==> src/rtl/barrel_shift_pipe.sv <==
`timescale 1ns/1ps
// barrel_shift_pipe
// Pipelined left/right barrel shifter with logical, arithmetic and rotate modes,
// wrapped in a valid/ready stream interface.
//
// The shift is split into num_levels = clog2(width) mux levels. Level j moves the
// word by 2^j when shift[j] is set. Each pipeline stage applies levelsPerStage
// levels and registers the result, giving num_stages = ceil(num_levels/levelsPerStage)
// cycles of latency. All stages advance together; bubbles are not collapsed.
//
// Ports:
//   clk, rst          clock, asynchronous active-high reset
//   iBits, shift,     input word, shift amount, direction (0 = left, 1 = right),
//   dir, mode         mode (0 logical, 1 arithmetic, 2 rotate, 3 as logical)
//   iValid / iReady   input handshake (iReady is combinational from oReady)
//   oBits / oValid    registered result and its valid flag
//   oReady            consumer accepts the result
//   inFlight          number of valid items currently held in the pipeline
module barrel_shift_pipe #(
  parameter int width          = 8,
  parameter int levelsPerStage = 1,
  localparam int num_levels    = $clog2(width),
  localparam int num_stages    = (num_levels + levelsPerStage - 1) / levelsPerStage,
  localparam int count_w       = $clog2(num_stages + 1) + 1
) (
  input  logic                  clk,
  input  logic                  rst,
  input  logic [width-1:0]      iBits,
  input  logic [num_levels-1:0] shift,
  input  logic                  dir,
  input  logic [1:0]            mode,
  input  logic                  iValid,
  output logic                  iReady,
  output logic [width-1:0]      oBits,
  output logic                  oValid,
  input  logic                  oReady,
  output logic [count_w-1:0]    inFlight
);

  // The last stage's control fields are never needed, so control registers exist
  // only between stages. Keep at least one entry so the arrays stay legal.
  localparam int ctl_n = (num_stages > 1) ? num_stages - 1 : 1;

  // Applies mux levels lo..hi-1 of the shift to x.
  function automatic logic [width-1:0] apply_levels(
    input logic [width-1:0]      x,
    input logic [num_levels-1:0] amt,
    input logic                  right,
    input logic [1:0]            md,
    input int                    lo,
    input int                    hi
  );
    logic [width-1:0] y;
    y = x;
    for (int j = 0; j < num_levels; j++) begin
      if (j >= lo && j < hi && amt[j]) begin
        case (md)
          2'd2: y = right ? ((y >> (1 << j)) | (y << (width - (1 << j))))
                          : ((y << (1 << j)) | (y >> (width - (1 << j))));
          // Right arithmetic: the MSB is still the original sign bit because
          // every earlier level preserved it.
          2'd1: y = right ? ((y >> (1 << j)) | (y[width-1] ? ~({width{1'b1}} >> (1 << j)) : '0))
                          : (y << (1 << j));
          default: y = right ? (y >> (1 << j)) : (y << (1 << j));
        endcase
      end
    end
    return y;
  endfunction

  // Per-stage inputs (stage 0 from the ports, others from the previous stage).
  logic [width-1:0]      src_data  [num_stages];
  logic [num_levels-1:0] src_shift [num_stages];
  logic                  src_dir   [num_stages];
  logic [1:0]            src_mode  [num_stages];
  logic                  src_valid [num_stages];
  logic [width-1:0]      stage_next[num_stages];

  // Pipeline registers.
  logic [width-1:0]      data_reg  [num_stages];
  logic                  valid_reg [num_stages];
  logic [num_levels-1:0] shift_reg [ctl_n];
  logic                  dir_reg   [ctl_n];
  logic [1:0]            mode_reg  [ctl_n];
  logic [count_w-1:0]    in_flight_reg;

  logic adv;
  logic accept;
  logic leave;

  assign oValid   = valid_reg[num_stages-1];
  assign oBits    = data_reg[num_stages-1];
  assign inFlight = in_flight_reg;
  // The whole pipeline stalls only when the output is full and not taken.
  assign adv      = !(oValid && !oReady);
  assign iReady   = adv;
  assign accept   = iValid && adv;
  assign leave    = oValid && oReady;

  for (genvar gi = 0; gi < num_stages; gi++) begin : g_stage
    localparam int lo = gi * levelsPerStage;
    localparam int hi = (lo + levelsPerStage > num_levels) ? num_levels : lo + levelsPerStage;

    if (gi == 0) begin : g_first
      assign src_data[gi]  = iBits;
      assign src_shift[gi] = shift;
      assign src_dir[gi]   = dir;
      assign src_mode[gi]  = mode;
      assign src_valid[gi] = iValid;
    end else begin : g_next
      assign src_data[gi]  = data_reg[gi-1];
      assign src_shift[gi] = shift_reg[gi-1];
      assign src_dir[gi]   = dir_reg[gi-1];
      assign src_mode[gi]  = mode_reg[gi-1];
      assign src_valid[gi] = valid_reg[gi-1];
    end

    assign stage_next[gi] = apply_levels(src_data[gi], src_shift[gi], src_dir[gi],
                                         src_mode[gi], lo, hi);
  end

  always_ff @(posedge clk or posedge rst) begin
    if (rst) begin
      for (int k = 0; k < num_stages; k++) begin
        valid_reg[k] <= 1'b0;
        data_reg[k]  <= '0;
      end
      for (int k = 0; k < ctl_n; k++) begin
        shift_reg[k] <= '0;
        dir_reg[k]   <= 1'b0;
        mode_reg[k]  <= 2'd0;
      end
      in_flight_reg <= '0;
    end else begin
      if (adv) begin
        for (int k = 0; k < num_stages; k++) begin
          valid_reg[k] <= src_valid[k];
          data_reg[k]  <= stage_next[k];
        end
        for (int k = 0; k < num_stages - 1; k++) begin
          shift_reg[k] <= src_shift[k];
          dir_reg[k]   <= src_dir[k];
          mode_reg[k]  <= src_mode[k];
        end
      end
      case ({accept, leave})
        2'b10:   in_flight_reg <= in_flight_reg + 1'b1;
        2'b01:   in_flight_reg <= in_flight_reg - 1'b1;
        default: in_flight_reg <= in_flight_reg;
      endcase
    end
  end

endmodule

==> config.mk <==
export PLATFORM = ihp-sg13g2
export DESIGN_NAME = barrel_shift_pipe
export DESIGN_NICKNAME = d
export VERILOG_FILES = /design/src/rtl/barrel_shift_pipe.sv
export SDC_FILE = /design/constraint.sdc
export NUM_CORES = 1
export LEC_CHECK = 0
export BUFFER_PORTS_ARGS = -buffer_cell sg13g2_buf_4
export CORE_ASPECT_RATIO = 0.5
export CORE_MARGIN = 20
export CORE_UTILIZATION = 50
export DETAILED_ROUTE_END_ITERATION = 16
export GPL_TIMING_DRIVEN = 0
export PLACE_DENSITY = 0.81
export SYNTH_ARGS = -nofsm -noshare
export SYNTH_HDL_FRONTEND = slang
export SYNTH_SLANG_ARGS = --single-unit
==> constraint.sdc <==
create_clock -name clk -period 2.63 [get_ports clk]
set_clock_uncertainty 0.2 [all_clocks]
set_input_delay 0.3945 -clock clk [delete_from_list [all_inputs] [get_ports clk]]
set_output_delay 0.3945 -clock clk [all_outputs]
set_load 0.02 [all_outputs]
==> summary.txt, run 1 <==
STA
  – Worst-margin pin slew: roughly 0.28 ns
  – RSZ-0062 raised after global routing: false
  – Final hold vios: 0
  – Relative slew margins: 88.7%
  – Max-slew violation count: 0
  – Worst setup margin: between 0.5 and 0.6 ns
  – Max Fclk: about 0.47 GHz
  – Hold WS: around 0.092 ns
  – Setup TNS: 0 ns
  – Final setup fails: 0
  – Final min period: between 2 and 2.5 ns
  – Fin crit share: roughly 81%
  – Max-fanout violation count: 0

Run status
  – Outcome: finished clean

Place
  – Hpwl dp: slightly below 6 mm
  – Placement Cell Area: between 4000 and 5000 um2
  – Placed cell count: ~280
  – IO buf count: 29
  – GPL Wtd Cong: roughly 0.53
  – Pre-CTS setup slack: 0.754 ns

Worst setup path
  – Worst Reg-to-Reg Cells: 10
  – Critical path class: reg2out
  – Reg-to-reg critical path startpoint: oValid$_DFFE_PP0N_
  – R2R Path End: data_reg[23]$_DFFE_PP0N_
  – R2r setup slk: ~0.88 ns
  – CP Capture Type: output pin
  – CP max FO: 8
  – Data required, critical path: 2.04 ns
  – Startpoint types: register
  – CP arrival: 1.53 ns

Floorplanning
  – Core ar.: 7020 um2
  – Ports: 31
  – Die X: 164 um
  – DIE AREA: roughly 17,000 um2
  – Die Height: approximately 100 um
  – Tapcells: 0
  – Initial Utilization: 55.1%
  – FP Rows: 15

Yosys
  – Largest area contributor in the netlist: dfrbpq_1
  – Mapped Nets: 252
  – Yosys top cell area share: 49.4%
  – Synthesized flop and latch total: 39
  – Largest family of logic cells by synthesized area: compound AO/OA/AOI/OAI gates
  – Simple-Gate Fraction of Synth Area: 16.4%
  – Top-count cell post-synth: o21ai_1
  – Ys flop type: dfrbpq_1
  – Mux share of post-synthesis cell area: ~7%
  – Synth cell count leaders: o21ai_1 (43), dfrbpq_1 (39), nand2_1 (20)
  – Ranking of synthesized cells by area: dfrbpq_1 (49%), o21ai_1 (10%), mux2_1 (7.0%), a221oi_1 (4.9%), nand2_1 (3.8%)
  – Syn_area_per_cell: 16.5 um2
  – Compound-Gate Fraction of Synth Area: approximately 18%
  – Ys Warns: 1
  – Cell area after synthesis: just under 4000 um2
  – Mapped Cells: ~230
  – XOR/XNOR share of the synthesized area: less than 1%
  – Post-synth cell types: 26
  – Share of the yosys chip area belonging to registers: around half

Detailed routing
  – Routed wire length: 7.33 mm
  – Wire length on Metal2: 3.54 mm
  – Max Used Layer: Metal5
  – WL Metal3: approximately 3.5 mm
  – Residual DRC: 0
  – Antenna Nets Post-Route: 0
  – Drt via density: between 6 and 7
  – Metal4 wire len: between 300 and 400 um
  – Routed len/inst: approximately 25 um
  – Initial drt markers: between 100 and 150
  – Total iterations of the first detailed-routing run: 4
  – DR vias: 1,894

Cells and area
  – Largest register FFs: 16
  – Final cell count without fillers: 294
  – Layout cell share with drive strength beyond 1: 17.3%
  – Fill cells: about 340
  – FF+latch area: roughly 1900 um2
  – Multi-input gate area: between 1500 and 2000 um2
  – Syn-to-layout area delta: 18.3%
  – Antenna cell count: 0
  – Final core occ: about 65%
  – Post-route cell area: ~4600 um2
  – Nets@finish: between 300 and 400

Global routing
  – Largest net degree at the start of global routing: 9
  – Gr usage total: slightly above 6%
  – Vias in the first global route: 1,925
  – GRT Residual Overflow: 0
  – Initial antenna violation count: 0
  – Global-route wire length before repair: approximately 12 mm

Pwr
  – Final Power: 2.20 mW
  – Power Density: roughly 480 nW/um2
  – Lkg Pwr: between 150 and 200 nW
  – Worst VDD drop: ~11 mV

Min path
  – Min-Delay Path Class: reg2reg
  – WHS Path Cells: 1
  – Worst hold endpoint: oValid$_DFFE_PP0N_
  – Hold Crit Start: src_valid[0]$_DFFE_PP0N_

Clock network
  – Number of post-CTS setup repair buffers: 0
  – Clk root buf: buf_4
  – Number of hold buffers added after cts: 0
  – H-tree Lvls: 3
  – TritonCTS clock tree: done
  – Post-CTS Resized: 0
  – CTS max path bufs: 2
  – Worst-Skew Late Latency: between 0.2 and 0.25 ns
  – CTS buffer count: 9
  – Worst-path clk slew: roughly 0.040 ns
  – Clock Sinks: 39

Flow run
  – Max Cap Violations: 0
-- layout by cell type (no fill, tap or decap) --
cell      instances
buf_4            38
buf_1            32
nand3_1           1
buf_8             3
and3_1            1
buf_2             8
dfrbpq_1         39
inv_1            17
nor2_1            1
nand3b_1          3
nor2b_2           1
or2_1             9
nor3_1            5
nand2b_1          4
a21oi_1           4
nand2_1          20
o21ai_1          43
inv_4             1
or4_1             1
a22oi_1           8
a221oi_1         13
xor2_1            2
mux2_1           15
nand4_1           1
nor2b_1          13
or3_1             1
and2_1           10
-- layout make-up --
type	count	share of cell area (%)
flip-flops and latches	39	41.7
multi-input cells	156	35.8
repair buffers	50	12.5
plain buffers	22	4.87
clock buffers	9	2.85
inverters	17	2.14
clock inverters	1	0.119
-- power breakdown --
group          total (mW)  internal, mW  switching (mW)
Clock               0.252         0.126           0.126
Sequential           1.23          1.12           0.115
Combinational       0.714         0.362           0.352
Total                2.20          1.60           0.593
-- worst max-delay path: stages, from the launching register on --
cell and delay (ns):
dfrbpq_1 0.21, buf_8 0.08, buf_1 0.15, nor2b_2 0.16, buf_8 0.08, buf_1 0.19
inv_4 0.06, buf_2 0.10, buf_1 0.15, buf_4 0.12
-- routing by layer --
layer | up-vias | GRT usage, %
Metal1 | 966 | -
Metal2 | 851 | 14.5
Metal3 | 74 | 10.2
Metal4 | 3 | 0.0267
Metal5 | - | 0
-- cell families after synthesis --
kind of cell / Yosys count
DFF: 39
AOI/OAI and AO/OA: 68
buffers and inverters: 39
xor gates and xnor gates: 2
muxes: 15
and+or+nand+nor: 71
-- worst max-delay path by stage --
stage,slack (ns),cells past startpoint,end,from
2_1_floorplan,1.15,1,data_reg[10]$_DFFE_PP0N_,rst
3_3_place_gp,0.87,2,oBits[0]$_DFFE_PP0N_,rst
3_5_place_dp,0.75,9,iReady,oValid$_DFFE_PP0N_
4_1_cts,0.50,9,iReady,oValid$_DFFE_PP0N_
5_1_grt,0.37,9,iReady,oValid$_DFFE_PP0N_
6_report,0.51,9,iReady,oValid$_DFFE_PP0N_
Power figures use the tool's default switching activity.
==> run 2, diff against run 1 <==
Settings changed: PLACE_DENSITY 0.81 to 0.84.
Clock period 2.63 ns to 1.7 ns, I/O delays scaled along.
==> summary.txt, run 2 (synthesized netlist as in run 1, its figures left out) <==
Run status
  – Outcome: finished clean

Worst setup path
  – Reg-to-reg critical path startpoint: oValid$_DFFE_PP0N_
  – CP Capture Type: output pin
  – Crit path launch: oValid$_DFFE_PP0N_
  – CP arrival: ~1.1 ns
  – Critical path class: reg2out
  – Startpoint types: register
  – Data required, critical path: around 1.2 ns
  – CP max FO: 8
  – Worst Reg-to-Reg Cells: 10
  – R2r setup slk: 0.16 ns

Place
  – IO buf count: 29
  – Pre-CTS setup slack: -0.0731 ns
  – Hpwl dp: slightly above 6 mm
  – GPL Wtd Cong: just over 0.5
  – Placement Cell Area: 4440 um2
  – Placed cell count: between 200 and 300

Pwr
  – Lkg Pwr: 182 nW
  – NetSw: ~0.94 mW
  – Comb pwr share: 33.3%
  – Worst VDD drop: 12.9 mV
  – Sequential share of power: 55.4%
  – Power Density: approximately 740 nW/um2
  – Clock power frac: approximately 11%
  – Sw frac: 27.2%
  – Internal: 2.51 mW
  – Final Power: about 3.4 mW

Detailed routing
  – Antenna Nets Post-Route: 0
  – Total iterations of the first detailed-routing run: 4
  – Drt via density: around 6.6
  – WL Metal3: around 3.5 mm
  – Metal4 wire len: approximately 500 um
  – Initial drt markers: around 210
  – Wire length on Metal2: between 3 and 4 mm
  – Routed len/inst: 26.1 um
  – Routed wire length: between 7 and 8 mm
  – Residual DRC: 0
  – DR vias: about 2,000

Floorplanning
  – Die X: between 150 and 200 um
  – Ports: 31
  – FP Rows: 15
  – DIE AREA: ~17,000 um2
  – Core ar.: 7020 um2
  – Tapcells: 0
  – Die Height: ~100 um
  – Initial Utilization: ~55%

Cells and area
  – Layout cell share with drive strength beyond 1: roughly 18%
  – Most frequent cells in the layout: o21ai_1 (43), buf_4 (39), dfrbpq_1 (38), buf_1 (30), nand2_1 (20)
  – Largest register FFs: 16
  – Syn-to-layout area delta: 19.8%
  – Antenna cell count: 0
  – Commonest non-fill, non-tap cell in the layout: o21ai_1
  – Nets@finish: roughly 310
  – Final cell count without fillers: between 200 and 300
  – Final core occ: about two thirds
  – Post-route cell area: approximately 4600 um2

STA
  – Max Fclk: about 0.64 GHz
  – Final setup fails: 0
  – Final min period: around 1.6 ns
  – Worst setup margin: around 0.14 ns
  – Relative slew margins: 87.8%
  – Max-fanout violation count: 0
  – Hold WS: between 0.03 and 0.04 ns
  – RSZ-0062 raised after global routing: false
  – Fin crit share: between 90% and 100%
  – Max-slew violation count: 0
  – Worst-margin pin slew: 0.305 ns
  – Final hold vios: 0
  – Setup TNS: 0 ns

Clock network
  – Clk root buf: buf_4
  – H-tree Lvls: 3
  – Clock Sinks: 39
  – TritonCTS clock tree: done
  – CTS max path bufs: 2
  – Worst-Skew Late Latency: 0.22 ns
  – Worst-path clk slew: roughly 0.04 ns
  – CTS buffer count: 9

Min path
  – Hold Crit Start: mode[1]
  – Min-Delay Path Class: in2reg
  – WHS Path Cells: 2

Global routing
  – Global-route wire length before repair: 12.3 mm
  – Initial antenna violation count: 0
  – Gr usage total: roughly 6.4%
  – Vias in the first global route: just under 2,000
  – GRT Residual Overflow: 0
  – Largest net degree at the start of global routing: 9

Flow run
  – Max Cap Violations: 0
-- run 2: cell types whose count changed in the layout (fill, tap and decap cells not counted), sizes merged --
cell and change:
dlygate4sd3 +1
-- run 2: critical path, stage by stage, from the launching register on --
cell and delay [ns]:
dfrbpq_2 0.21, buf_8 0.08, buf_4 0.10, nor2b_2 0.12, buf_8 0.08, buf_8 0.08, inv_4 0.05, buf_8 0.09
buf_4 0.08
-- run 2: repair_timing --
action / in CTS / in global routing
setup buffers: 0 / 1
setup endpoints to repair: 6 / 1
endpoints found under the hold margin: 1 / 0
resized for setup: 8 / 1
hold buffers: 1 / 0
-- run 2: layout make-up --
class	instances	area, um2
inverter	17	98.0
fill	344	2390
clock inverter	1	5.44
clock buffer	9	131
buffer	21	214
sequential	39	1910
timing repair buffer	52	637
multi-input combinational	156	1640
-- run 2: final timing paths --
kind                                             to
min in group asynchronous      oBits[7]$_DFFE_PP0N_
hold / removal              mode_reg[3]$_DFFE_PP0N_
hold reg to reg                  oValid$_DFFE_PP0N_
max in group asynchronous  data_reg[16]$_DFFE_PP0N_
setup / recovery                             iReady
setup reg to reg           data_reg[23]$_DFFE_PP0N_
-- run 2: power groups by stage --
| stage | combinational [mW] | sequential (mW) | clock, mW |
|---|---|---|---|
| floorplan | 0.712 | 1.88 | 0 |
| global placement | 1.03 | 1.90 | 0 |
| detailed placement | 1.11 | 1.92 | 0 |
| CTS | 1.14 | 1.91 | 0.400 |
| global route | 1.25 | 1.94 | 0.433 |
| finish | 1.15 | 1.91 | 0.391 |
-- run 2: per-layer routing --
| layer | track usage, % | part of all wire (%) | up-vias |
|---|---|---|---|
| Metal1 | - | - | 965 |
| Metal3 | 10.1 | 46 | 112 |
| Metal2 | 16.1 | 48 | 876 |
| Metal4 | 0.187 | 6.5 | 4 |
| Metal5 | 0 | 0.45 | - |
==> run 3, diff against run 2 <==
Settings changed: RECOVER_POWER set to 100.
==> summary.txt, run 3 (synthesized netlist as in run 1, its figures left out) <==
Worst setup path
  – Most used cell, CP: buf_8
  – CP arrival: 1.11 ns
  – Crit-path max cell delay: approximately 0.21 ns
  – Startpoint types: register
  – CP Capture Type: output pin
  – Critical path class: reg2out
  – CP max FO: 8
  – Data required, critical path: roughly 1.2 ns
  – Worst path slowest cell: dfrbpq_2
  – CP Cell Sequence: buf_8, buf_4, nor2b_2, buf_8, buf_8, inv_4, buf_8, buf_4

Flow run
  – Max Cap Violations: 0

Min path
  – Min-Delay Path Class: in2reg

Cells and area
  – Largest register FFs: 16
  – Layout cell share with drive strength beyond 1: about an eighth
  – Most frequent cells in the layout: buf_1 (47), o21ai_1 (43), dfrbpq_1 (38), buf_4 (27), nand2_1 (20)
  – Syn-to-layout area delta: 17.4%
  – Post-route cell area: 4550 um2
  – Commonest non-fill, non-tap cell in the layout: buf_1
  – Antenna cell count: 0
  – Nets@finish: ~310

Run status
  – Outcome: finished clean

Pwr
  – Lkg Pwr: about 180 nW
  – Clock power frac: between 10% and 20%
  – NetSw: about 0.93 mW
  – Final Power: between 3 and 4 mW
  – Worst VDD drop: ~14 mV
  – Sequential share of power: between 50% and 60%
  – Sw frac: ~28%
  – Internal: around 2.4 mW
  – Power Density: between 700 and 800 nW/um2
  – Comb pwr share: between 30% and 40%

Place
  – Placement Cell Area: between 4000 and 5000 um2
  – GPL Wtd Cong: around 0.52
  – Hpwl dp: about 6 mm
  – IO buf count: 29

Clock network
  – Worst-Skew Late Latency: 0.22 ns
  – H-tree Lvls: 3
  – CTS max path bufs: 2
  – CTS buffer count: 9
  – Worst-path clk slew: roughly 0.040 ns
  – Clk root buf: buf_4
  – TritonCTS clock tree: done
  – Clock Sinks: 39

Detailed routing
  – Routed wire length: about 7.7 mm
  – Residual DRC: 0
  – Initial drt markers: approximately 240
  – Drt via density: between 6 and 7
  – Total iterations of the first detailed-routing run: 4
  – Routed len/inst: 26.1 um
  – Antenna Nets Post-Route: 0
  – DR vias: around 1,900

Global routing
  – GRT Residual Overflow: 0
  – Vias in the first global route: about 1,900
  – Global-route wire length before repair: roughly 12 mm
  – Initial antenna violation count: 0
  – Largest net degree at the start of global routing: 9
  – Gr usage total: ~6.4%

Floorplanning
  – DIE AREA: approximately 17,000 um2
  – Die X: approximately 160 um
  – Die Height: 102 um
  – Tapcells: 0
  – Core ar.: 7020 um2
  – Initial Utilization: a little under three fifths
  – Ports: 31
  – FP Rows: 15

STA
  – Max-fanout violation count: 0
  – RSZ-0062 raised after global routing: false
  – Hold WS: 0.0372 ns
  – Relative slew margins: approximately 88%
  – Fin crit share: a little over 90%
  – Max-slew violation count: 0
  – Final setup fails: 0
  – Max Fclk: 0.639 GHz
  – Final min period: 1.56 ns
  – Worst-margin pin slew: between 0.3 and 0.4 ns
  – Final hold vios: 0
run 3: changes by cell type in the layout (fill, tap and decap cells not counted), sizes merged:
cell and change:
dlygate4sd2 +1, buf -1
run 3: stage by stage:
| stage | util, % | std cells | setup WS [ns] | TNS (ns) |
|---|---|---|---|---|
| after floorplan | - | 234 | 0.358 | 0 |
| after global placement | 61.1 | 263 | 0.0951 | 0 |
| after detailed placement | 63.3 | 284 | -0.0731 | -0.150 |
| after CTS | 65.9 | 295 | 0.0409 | 0 |
| after global routing | 64.7 | 295 | 0.0713 | 0 |
| final | 64.7 | 295 | 0.136 | 0 |
run 3: area by class of cell:
| class | count | area [um2] |
|---|---|---|
| Buffer | 21 | 203 |
| Inverter | 17 | 98.0 |
| Timing Repair Buffer | 52 | 557 |
| Sequential cell | 39 | 1910 |
| Clock inverter | 1 | 5.44 |
| Clock buffer | 9 | 131 |
| Multi-Input combinational cell | 156 | 1640 |
| Fill cell | 354 | 2480 |
run 3: what timing repair did:
| item | 4_1_cts | 5_1_grt |
|---|---|---|
| gates resized for setup | 8 | 1 |
| endpoints found under the hold margin | 1 | 0 |
| pin swaps | 0 | 0 |
| hold buffers | 1 | 0 |
| setup buffers | 0 | 1 |
| endpoints found under the setup margin | 6 | 1 |
run 3: layer usage:
metal | track usage, % | wire length (um) | vias to the layer above
Metal1 | - | - | 966
Metal2 | 16.1 | 3670 | 875
Metal3 | 10.1 | 3500 | 104
Metal4 | 0.187 | 518 | 0
Metal5 | 0 | 0 | -
run 3: power by group through the flow:
stage / registers, mW / logic [mW] / clock network (mW)
global placement: 1.90 / 1.03 / 0
CTS: 1.91 / 1.14 / 0.400
detailed placement: 1.92 / 1.11 / 0
finish: 1.91 / 1.05 / 0.390
floorplan: 1.88 / 0.712 / 0
global route: 1.94 / 1.16 / 0.433
run 3: worst paths after layout:
path	start	end	slack [ns]	cells past startpoint
setup / recovery	oValid$_DFFE_PP0N_	iReady	0.14	8
hold / removal	mode[1]	mode_reg[3]$_DFFE_PP0N_	0.04	2
setup reg to reg	oValid$_DFFE_PP0N_	data_reg[23]$_DFFE_PP0N_	0.16	10
hold reg to reg	src_valid[0]$_DFFE_PP0N_	oValid$_DFFE_PP0N_	0.09	1
max in group asynchronous	rst	data_reg[16]$_DFFE_PP0N_	0.60	4
min in group asynchronous	rst	oBits[7]$_DFFE_PP0N_	0.37	3
run 3: worst max-delay path, delay by kind of cell (launching register included):
kind                   cells  cell delay [ns]
buffers and inverters      7             0.56
flip-flops                 1             0.21
AND/OR/NAND/NOR            1             0.12
